## src/rtl/word_collector_if.sv

```systemverilog
// Part/word handshake bundle for word_collector: upstream narrow parts in,
// assembled wide word out. "slave" is the collector's view, "master" the surroundings'.
interface word_collector_if #(
   parameter int PART_WIDTH = 8,
   parameter int NUM_PARTS  = 4
);
   logic [PART_WIDTH-1:0]           i_part;
   logic                            i_part_valid;
   logic                            o_part_ready;
   logic [PART_WIDTH*NUM_PARTS-1:0] o_word;
   logic                            o_word_valid;
   logic                            i_word_ready;

   modport slave (
      input  i_part,
      input  i_part_valid,
      output o_part_ready,
      output o_word,
      output o_word_valid,
      input  i_word_ready
   );

   modport master (
      output i_part,
      output i_part_valid,
      input  o_part_ready,
      input  o_word,
      input  o_word_valid,
      output i_word_ready
   );
endinterface

```

## src/rtl/word_collector.sv

```systemverilog
// Collects NUM_PARTS narrow parts (part 0 in the LSBs) into one wide word and holds it
// until downstream takes it. Define WORD_COLLECTOR_FRAME_CNT_EN to add o_frame_cnt.
module word_collector #(
   parameter int PART_WIDTH = 8,
   parameter int NUM_PARTS  = 4
) (
   input  logic         i_clk,
   input  logic         reset,
   word_collector_if.slave bus
`ifdef WORD_COLLECTOR_FRAME_CNT_EN
   ,
   output logic [15:0]  o_frame_cnt
`endif
);

   localparam int CNT_W = $clog2(NUM_PARTS);
   localparam logic [CNT_W-1:0] LAST_IDX = CNT_W'(NUM_PARTS - 1);

   typedef enum logic {
      COLLECT = 1'b0,
      HOLD    = 1'b1
   } state_t;

   state_t           state_reg;
   state_t           state_next;
   logic [CNT_W-1:0] idx_reg;
   logic [CNT_W-1:0] idx_next;
   logic             accept;
   logic             handshake;

   logic [PART_WIDTH-1:0] part_reg [NUM_PARTS];

   always_ff @(posedge i_clk) begin
      if (reset) begin
         state_reg <= COLLECT;
         idx_reg   <= '0;
      end else begin
         state_reg <= state_next;
         idx_reg   <= idx_next;
      end
   end

   always_comb begin
      state_next = state_reg;
      idx_next   = idx_reg;
      accept     = 1'b0;
      handshake  = 1'b0;
      case (state_reg)
         COLLECT: begin
            if (bus.i_part_valid) begin
               accept = 1'b1;
               if (idx_reg == LAST_IDX) begin
                  idx_next   = '0;
                  state_next = HOLD;
               end else begin
                  idx_next = idx_reg + CNT_W'(1);
               end
            end
         end
         HOLD: begin
            // The handshake cycle never accepts a part: one bubble per word.
            if (bus.i_word_ready) begin
               handshake  = 1'b1;
               state_next = COLLECT;
            end
         end
         default: state_next = COLLECT;
      endcase
   end

   // Reset forces COLLECT behaviour combinationally so the reset cycle itself
   // shows ready and never exposes a stale held word.
   assign bus.o_part_ready = (state_reg == COLLECT) || reset;
   assign bus.o_word_valid = (state_reg == HOLD) && !reset;

   // Each slot only loads on its own index; untouched slots keep the old word.
   generate
      for (genvar gi = 0; gi < NUM_PARTS; gi++) begin : g_slot
         always_ff @(posedge i_clk) begin
            if (reset) begin
               part_reg[gi] <= '0;
            end else if (accept && (idx_reg == CNT_W'(gi))) begin
               part_reg[gi] <= bus.i_part;
            end
         end
         assign bus.o_word[gi*PART_WIDTH +: PART_WIDTH] = part_reg[gi];
      end
   endgenerate

`ifdef WORD_COLLECTOR_FRAME_CNT_EN
   logic [15:0] frame_cnt_reg;

   always_ff @(posedge i_clk) begin
      if (reset) begin
         frame_cnt_reg <= '0;
      end else if (handshake) begin
         frame_cnt_reg <= frame_cnt_reg + 16'd1;
      end
   end

   assign o_frame_cnt = frame_cnt_reg;
`endif

endmodule

```

## src/flat_wrapper.sv

```systemverilog
// flat-port wrapper written by rule: the top's interface ports become plain ports
module word_collector_flat 
#(
   parameter int PART_WIDTH = 8,
   parameter int NUM_PARTS  = 4
)
  (i_clk, reset, bus_i_part, bus_i_part_valid, bus_o_part_ready, bus_o_word, bus_o_word_valid, bus_i_word_ready);
  word_collector_if #(.PART_WIDTH(PART_WIDTH), .NUM_PARTS(NUM_PARTS)) bus_i ();
  input  logic i_clk;
  input  logic reset;
  input wire logic [$bits(bus_i.i_part)-1:0] bus_i_part;
  input wire logic [$bits(bus_i.i_part_valid)-1:0] bus_i_part_valid;
  output wire logic [$bits(bus_i.o_part_ready)-1:0] bus_o_part_ready;
  output wire logic [$bits(bus_i.o_word)-1:0] bus_o_word;
  output wire logic [$bits(bus_i.o_word_valid)-1:0] bus_o_word_valid;
  input wire logic [$bits(bus_i.i_word_ready)-1:0] bus_i_word_ready;
  assign bus_i.i_part = bus_i_part;
  assign bus_i.i_part_valid = bus_i_part_valid;
  assign bus_o_part_ready = bus_i.o_part_ready;
  assign bus_o_word = bus_i.o_word;
  assign bus_o_word_valid = bus_i.o_word_valid;
  assign bus_i.i_word_ready = bus_i_word_ready;
  word_collector #(.PART_WIDTH(PART_WIDTH), .NUM_PARTS(NUM_PARTS)) u_core (.i_clk(i_clk), .reset(reset), .bus(bus_i));
endmodule
```

## config.mk

```make
export PLATFORM = ihp-sg13g2
export DESIGN_NAME = word_collector_flat
export DESIGN_NICKNAME = d
export VERILOG_FILES = /design/src/rtl/word_collector_if.sv /design/src/rtl/word_collector.sv /design/src/flat_wrapper.sv
export SDC_FILE = /design/constraint.sdc
export NUM_CORES = 1
export LEC_CHECK = 0
export BUFFER_PORTS_ARGS = -buffer_cell sg13g2_buf_2
export CORE_UTILIZATION = 53
export CTS_CLUSTER_DIAMETER = 40
export CTS_CLUSTER_SIZE = 4
export DETAILED_ROUTE_END_ITERATION = 16
export PLACE_DENSITY = 0.8
export SYNTH_ARGS = -nofsm -noshare
export SYNTH_HDL_FRONTEND = slang
export SYNTH_SLANG_ARGS = --single-unit
```

## constraint.sdc

```tcl
create_clock -name i_clk -period 1.2 [get_ports i_clk]
set_input_delay 0.24 -clock i_clk [delete_from_list [all_inputs] [get_ports i_clk]]
set_output_delay 0.24 -clock i_clk [all_outputs]
set_load 0.02 [all_outputs]
```

==> results of run 1 <==
==> placed cells by master (no fill, tap or decap) <==
| cell | netlist | layout |
|---|---|---|
| nor2_1 | 1 | 1 |
| buf_4 | 1 | 9 |
| nand4_1 | 1 | 1 |
| dfrbpq_1 | 35 | 35 |
| or2_2 | 1 | 1 |
| o21ai_1 | 1 | 1 |
| buf_1 | 3 | 14 |
| inv_2 | 1 | 1 |
| nand2b_1 | 19 | 19 |
| buf_2 | 2 | 47 |
| inv_1 | 1 | 6 |
| nor2_2 | 1 | 1 |
| and4_1 | 15 | 15 |
| nor2b_2 | 3 | 3 |
| and3_1 | 2 | 2 |
| xnor2_1 | 1 | 1 |
| tiehi | 1 | 35 |
| and2_1 | 1 | 1 |
| buf_8 | 4 | 1 |
| nand3_1 | 1 | 1 |
| nor2b_1 | 1 | 1 |
| a21oi_2 | 2 | 2 |
| a21o_1 | 31 | 31 |
| a21oi_1 | 18 | 18 |
==> layer usage <==
| metal | part of all wire (%) | vias up | global-route usage, % | wire length (um) |
|---|---|---|---|---|
| Metal2 | 55 | 591 | 19.8 | 3190 |
| Metal3 | 42 | 27 | 10.3 | 2420 |
| Metal5 | 0 | - | 0 | 0 |
| Metal4 | 3.1 | 0 | 0 | 182 |
| Metal1 | - | 715 | - | - |
==> worst max-delay path: cells and delay by family, from the launching register on <==
family                 cells  cell delay (ns)
AOI/OAI and AO/OA          2             0.32
and+or+nand+nor            1             0.16
buffers and inverters      1             0.16
DFF                        1             0.26
==> power breakdown <==
| group | internal [W] | switching (W) | total, W |
|---|---|---|---|
| sequential | 0.00164 | 0.0000190 | 0.00166 |
| clock | 0.000287 | 0.000288 | 0.000575 |
| combinational | 0.0000868 | 0.000123 | 0.000210 |
| total | 0.00201 | 0.000430 | 0.00244 |
==> cell type report <==
class	count	area share [%]
Inverter	2	0.332
Sequential cell	35	44.9
Clock inverter	5	0.712
Tie cell	35	6.65
Multi-Input combinational cell	99	29.6
Clock buffer	9	3.42
Timing Repair Buffer	62	14.4
==> stage by stage <==
| stage | area, sq um | cells |
|---|---|---|
| 4_1_cts | 3820 | 247 |
| 2_1_floorplan | 3260 | 181 |
| 3_5_place_dp | 3660 | 233 |
| 3_3_place_gp | 3660 | 233 |
| 5_1_grt | 3820 | 247 |
| 6_report | 3820 | 247 |
==> cell families (layout without fill, tap and decap cells) <==
| kind of cell | count (synthesis) | count (layout) | synth area share, % |
|---|---|---|---|
| AO/OA/AOI/OAI | 52 | 52 | 19.7 |
| other | 1 | 35 | 0.241 |
| XOR/XNOR | 1 | 1 | 0.482 |
| flip-flops | 35 | 35 | 56.9 |
| AND/OR/NAND/NOR | 46 | 46 | 17.3 |
| buffers and inverters | 12 | 78 | 5.36 |
==> final timing paths <==
path                                                          start                              endpoint  slack (ns)  depth (start not counted)
worst max-delay path                 u_core.idx_reg[0]$_SDFFE_PP0P_  u_core.part_reg[1][10]$_SDFFCE_PN0P_        0.18                          4
worst min-delay path                               bus_i_word_ready           u_core.state_reg$_SDFF_PP0_        0.16                          2
worst max register to register       u_core.idx_reg[0]$_SDFFE_PP0P_  u_core.part_reg[1][10]$_SDFFCE_PN0P_        0.18                          4
worst min register to register  u_core.part_reg[0][6]$_SDFFCE_PN0P_   u_core.part_reg[0][6]$_SDFFCE_PN0P_        0.31                          1
==> impl_metrics.yaml, run 1 <==
setup_path:
  end_kind: "flop"
  worstPathRequired_ns: 1.30
  path_cells: "and2_1 -> buf_1 -> a21oi_2 -> a21o_1"
  startpoint_type: "flop"
  critical_path_class: "flop to flop"
  cp.arrival_ns: 1.13
  critical_path.max_stage_delay_ns: 0.26
  cp_slowest_cell: "dfrbpq_1"
  critPathMaxFanout: 8
drt:
  avgViaCountPerCell: 5.40
  vias: 1333
  drc: 0
  drtIter0Drc: 84
  postRouteAntennaNets: 0
  routedWlPerCell_um: 23.5
  first_pass_iters: 4
  routed_wl_mm: 5.79
clock_network:
  insertion_delay_ns: 0.22
  clock_sinks: 35
  cts_buffers: 9
  cts_buffer_depth: 2
  ctsResizeCount: 0
  post-cts-setup-buffers: 0
  holdBufCountCts: 0
  path_clk_slew_ns: 0.04
  cts_tree: "built"
  clock-root-buffer: "buf_4"
  cts_max_level: 3
synth:
  synth-seq-area-share_pct: 56.9
  yosys_warnings: 1
  synth_flop_cell: "dfrbpq_1"
  synth_most_common_cell: "dfrbpq_1"
  syn_area_sq_um: 3010
  synth.top_cell.area_share_pct: 56.9
  synth_area_leaders: "dfrbpq_1 57%, a21o_1 13%, and4_1 7.2%"
  ys_ff_latch: 35
  synthCells: 147
  synth_area_leader_cell: "dfrbpq_1"
  ys_types: 24
  yosys-top-cells-count: "35 x dfrbpq_1, 31 x a21o_1, 19 x nand2b_1"
  avgSynthCellArea_sq_um: 20.5
global_route:
  grt_pass1_wl_mm: 9.37
  grt_use_total_pct: 7.22
  grt_max_degree: 9
  antenna_found_initial: 0
  grt_pass1_vias: 1420
  grt-ovfl-total: 0
timing:
  setup_viol: 0
  fmax_mhz: 977
  finalCritPeriodShare_pct: 85.3
  fin_skew_ns: 0.00524
  setup_slack_ns: 0.176
  slew_headroom_pct: 93.3
  drv_slew: 0
  setup_tns_ns: 0
  hold_violations: 0
  grt_setup_unrepaired: "no"
  drv_fanout: 0
  tightest_slew_ns: 0.168
  holdWs_ns: 0.160
  period_needed_ns: 1.02
pwr:
  power.leakage_nw: 121
  powerDensity_nw_per_um2: 639
  ir_drop_v: 0.00417
  power_w: 0.00244
finish:
  fin_util_pct: 71.1
  area_delta_synth_final_pct: 26.8
  n_antenna_cell: 0
  fill_cells: 244
  register_area_sq_um: 1710
  multiInputGateArea_sq_um: 1130
  largest_reg_flops: 32
  drive_gt1_share_pct: 26.3
  layout.nets: 256
place:
  io_buffer_count: 45
  gp_congestion: 0.489
  hpwlAfterDp_mm: 4.60
  pre_cts_ws_ns: 0.0673
min_path:
  hold_class: "input pin to flop"
floorplanning:
  io_pins: 46
  rows: 19
  start_util_pct: 56.0
  tapCellCount: 0
  dieHeight_um: 110
  die_w_um: 110
  core_sq_um: 5380
  dieArea_sq_um: 12200
job:
  cap_violations: 0
status:
  status: "completed"
(Power assumes the default switching activity.)
==> inputs of run 2 (changes only) <==
Settings changed: MAX_ROUTING_LAYER set to Metal4, RECOVER_POWER set to 25.
==> impl_metrics.yaml, run 2 (synthesized netlist as in run 1, its figures left out) <==
pwr:
  powerDensity_nw_per_um2: 642
  power_w: 0.00244
  ir_drop_v: 0.00372
  power.leakage_nw: 121
clock_network:
  cts_buffer_depth: 2
  cts_buffers: 9
  insertion_delay_ns: 0.23
  holdBufCountCts: 0
  post-cts-setup-buffers: 0
  path_clk_slew_ns: 0.04
  cts_tree: "built"
  clock-root-buffer: "buf_4"
  clock_sinks: 35
  ctsResizeCount: 0
  cts_max_level: 3
finish:
  n_antenna_cell: 0
  fin_util_pct: 70.5
  layout_common_cells: "35 x dfrbpq_1, 35 x tiehi, 31 x a21o_1, 31 x buf_2, 30 x buf_1"
  finalNonFillerCells: 247
  largest_reg_flops: 32
  finalInstanceArea_sq_um: 3790
  layout.nets: 256
  fill_cells: 250
  drive_gt1_share_pct: 19.8
  area_delta_synth_final_pct: 25.8
floorplanning:
  dieArea_sq_um: 12200
  rows: 19
  io_pins: 46
  tapCellCount: 0
  die_w_um: 110
  start_util_pct: 56.0
  core_sq_um: 5380
  dieHeight_um: 110
drt:
  routedWlPerCell_um: 23.4
  vias: 1336
  routed_wl_mm: 5.79
  wl_metal3_mm: 2.43
  metal4WireLength_um: 141
  wirelength_metal2_mm: 3.22
  first_pass_iters: 4
  avgViaCountPerCell: 5.41
  postRouteAntennaNets: 0
  drtIter0Drc: 68
  drc: 0
setup_path:
  worstPathRequired_ns: 1.30
  startpoint_type: "flop"
  critical_path_class: "flop to flop"
  cp.arrival_ns: 1.13
  end_kind: "flop"
  critPathMaxFanout: 8
place:
  gp_congestion: 0.605
  dp_cells: 233
  io_buffer_count: 45
  hpwlAfterDp_mm: 4.60
  placed_area_sq_um: 3660
timing:
  tightest_slew_ns: 0.170
  grt_setup_unrepaired: "no"
  setup_viol: 0
  period_needed_ns: 1.02
  slew_headroom_pct: 93.2
  hold_violations: 0
  fin_skew_ns: 0.00597
  finalCritPeriodShare_pct: 85.3
  drv_slew: 0
  setup_tns_ns: 0
  fmax_mhz: 977
  drv_fanout: 0
global_route:
  grt-ovfl-total: 0
  grt_max_degree: 9
  grt_pass1_vias: 1439
  grt_pass1_wl_mm: 9.39
  antenna_found_initial: 0
  grt_use_total_pct: 10.1
min_path:
  hold_class: "input pin to flop"
job:
  cap_violations: 0
status:
  status: "completed"
## run 2: changes by cell type in the layout (fill, tap and decap cells not counted)
| cell | delta |
|---|---|
| buf_2 | -16 |
| buf_1 | +16 |
## run 2: worst paths after layout
kind                                                           from                             endpoint  slack [ns]  cells after the start
worst max-delay path                 u_core.idx_reg[0]$_SDFFE_PP0P_  u_core.part_reg[1][9]$_SDFFCE_PN0P_        0.18                      4
worst min-delay path                               bus_i_word_ready          u_core.state_reg$_SDFF_PP0_        0.16                      2
worst max register to register       u_core.idx_reg[0]$_SDFFE_PP0P_  u_core.part_reg[1][9]$_SDFFCE_PN0P_        0.18                      4
worst min register to register  u_core.part_reg[0][6]$_SDFFCE_PN0P_  u_core.part_reg[0][6]$_SDFFCE_PN0P_        0.31                      1
## run 2: routing by layer
layer / track usage [%] / vias up / part of all wire [%]
Metal1: - / 716 / -
Metal3: 10.4 / 22 / 42
Metal5: - / - / 0
Metal2: 19.7 / 598 / 56
Metal4: 0 / 0 / 2.4
## run 2: power by group
group | total, W | switching [W] | internal [W]
logic | 0.000206 | 0.000123 | 0.0000824
registers | 0.00166 | 0.0000188 | 0.00164
clock network | 0.000574 | 0.000287 | 0.000287
total | 0.00244 | 0.000429 | 0.00201
## run 2: per-stage QoR
step | setup WS, ns | hold slack [ns]
5_1_grt | 0.0977 | 0.143
6_report | 0.177 | 0.161
3_5_place_dp | 0.0673 | 0.301
3_3_place_gp | 0.100 | 0.299
2_1_floorplan | 0.254 | 0.322
4_1_cts | 0.200 | 0.154
## run 2: final cells by class
| class | count | area, sq um | share of cell area (%) |
|---|---|---|---|
| clock inverters | 5 | 27.2 | 0.718 |
| repair buffers | 62 | 523 | 13.8 |
| clock buffers | 9 | 131 | 3.44 |
| flip-flops and latches | 35 | 1710 | 45.2 |
| inverters | 2 | 12.7 | 0.335 |
| multi-input cells | 99 | 1130 | 29.8 |
| tie cells | 35 | 254 | 6.70 |
## run 2: critical path, stage by stage (launching register included)
cell	delay, ns
dfrbpq_1	0.26
and2_1	0.16
buf_1	0.16
a21oi_2	0.16
a21o_1	0.16
==> inputs of run 3 (changes only) <==
Settings changed: CORE_UTILIZATION 53 to 35, PLACE_DENSITY 0.8 to 0.56.
==> impl_metrics.yaml, run 3 (synthesized netlist as in run 1, its figures left out) <==
place:
  hpwlAfterDp_mm: 4.79
  gp_congestion: 0.648
  io_buffer_count: 45
timing:
  setup_tns_ns: 0
  slew_headroom_pct: 92.0
  tightest_slew_ns: 0.200
  setup_viol: 0
  grt_setup_unrepaired: "no"
  period_needed_ns: 0.991
  finalCritPeriodShare_pct: 82.6
  fmax_mhz: 1010
  hold_violations: 0
  holdWs_ns: 0.164
  fin_skew_ns: 0.00540
  drv_fanout: 0
  drv_slew: 0
pwr:
  ir_drop_v: 0.0107
  power.leakage_nw: 300
  power_w: 0.00244
  powerDensity_nw_per_um2: 644
finish:
  fill_cells: 526
  n_antenna_cell: 0
  area_delta_synth_final_pct: 25.6
  layout.nets: 255
  drive_gt1_share_pct: 19.9
  largest_reg_flops: 32
  layout_common_cells: "35 x dfrbpq_1, 35 x tiehi, 31 x a21o_1, 31 x buf_2, 29 x buf_1"
setup_path:
  startpoint_type: "flop"
  critical_path_class: "flop to flop"
  path_cells: "and2_1 -> buf_1 -> a21oi_2 -> a21o_1"
  worstSetupPathDepth: 4
  worstPathRequired_ns: 1.31
  cp_slowest_cell: "dfrbpq_1"
  critPathMaxFanout: 8
  path_buf_inv: 1
  critical_path.max_stage_delay_ns: 0.27
  end_kind: "flop"
  cp.arrival_ns: 1.10
  reg2reg_depth: 4
  cp_top_family: "compound AO/OA/AOI/OAI gates"
floorplanning:
  rows: 24
  start_util_pct: 36.0
  dieHeight_um: 128
  io_pins: 46
  die_w_um: 128
  tapCellCount: 0
  dieArea_sq_um: 16300
  core_sq_um: 8360
global_route:
  grt_use_total_pct: 7.97
  grt-ovfl-total: 0
  grt_max_degree: 9
  antenna_found_initial: 0
  grt_pass1_wl_mm: 9.80
  grt_pass1_vias: 1477
drt:
  routedWlPerCell_um: 25.4
  drtIter0Drc: 42
  routed_wl_mm: 6.25
  postRouteAntennaNets: 0
  vias: 1311
  first_pass_iters: 4
  avgViaCountPerCell: 5.33
  drc: 0
status:
  status: "completed"
clock_network:
  insertion_delay_ns: 0.22
  cts_max_level: 3
  cts_buffer_depth: 2
  cts_buffers: 9
  cts_tree: "built"
  clock_sinks: 35
  ctsResizeCount: 0
  holdBufCountCts: 0
  clock-root-buffer: "buf_4"
  post-cts-setup-buffers: 0
  path_clk_slew_ns: 0.04
job:
  cap_violations: 0
min_path:
  hold_path_depth: 2
  hold_class: "input pin to flop"
==> run 3: cell count changes in the layout (fill, tap and decap cells not counted), sizes merged <==
cell | before | now
buf | 71 | 70
==> run 3: final timing paths <==
kind	slack, ns	to	from
min	0.16	u_core.state_reg$_SDFF_PP0_	bus_i_word_ready
min reg2reg	0.31	u_core.part_reg[1][10]$_SDFFCE_PN0P_	u_core.part_reg[1][10]$_SDFFCE_PN0P_
max	0.21	u_core.part_reg[1][12]$_SDFFCE_PN0P_	u_core.idx_reg[0]$_SDFFE_PP0P_
max reg2reg	0.21	u_core.part_reg[1][12]$_SDFFCE_PN0P_	u_core.idx_reg[0]$_SDFFE_PP0P_
==> run 3: layer usage <==
metal / wire (um) / GRT usage [%] / up-vias
Metal1: - / - / 713
Metal2: 3360 / 14.2 / 587
Metal3: 2830 / 9.29 / 11
Metal4: 67 / 0 / 0
Metal5: 0 / - / -
==> run 3: area by class of cell <==
cell class	count	area [sq um]	share of cell area, %
sequential	35	1710	45.3
inverter	2	12.7	0.336
clock inverter	5	27.2	0.719
tie	35	254	6.71
timing repair buffer	61	515	13.6
clock buffer	9	131	3.45
multi-input combinational	99	1130	29.9
==> run 3: worst reg2reg max path: stages (launching register included) <==
cell      delay [ns]
dfrbpq_1        0.27
and2_1          0.18
buf_1           0.14
a21oi_2         0.14
a21o_1          0.14
==> run 3: where the power goes <==
part / internal (W) / total, W / switching [W]
combinational: 0.0000834 / 0.000210 / 0.000127
sequential: 0.00164 / 0.00166 / 0.0000190
clock: 0.000287 / 0.000572 / 0.000284
total: 0.00201 / 0.00244 / 0.000430
==> run 3: through the flow <==
step	instance area [sq um]	utilization [%]	worst slack, ns	std cells
floorplan	3260	-	0.254	181
detailed placement	3660	43.8	0.0820	232
CTS	3820	45.6	0.216	246
finish	3780	45.3	0.209	246
global placement	3660	43.8	0.0948	232
global route	3780	45.3	0.109	246
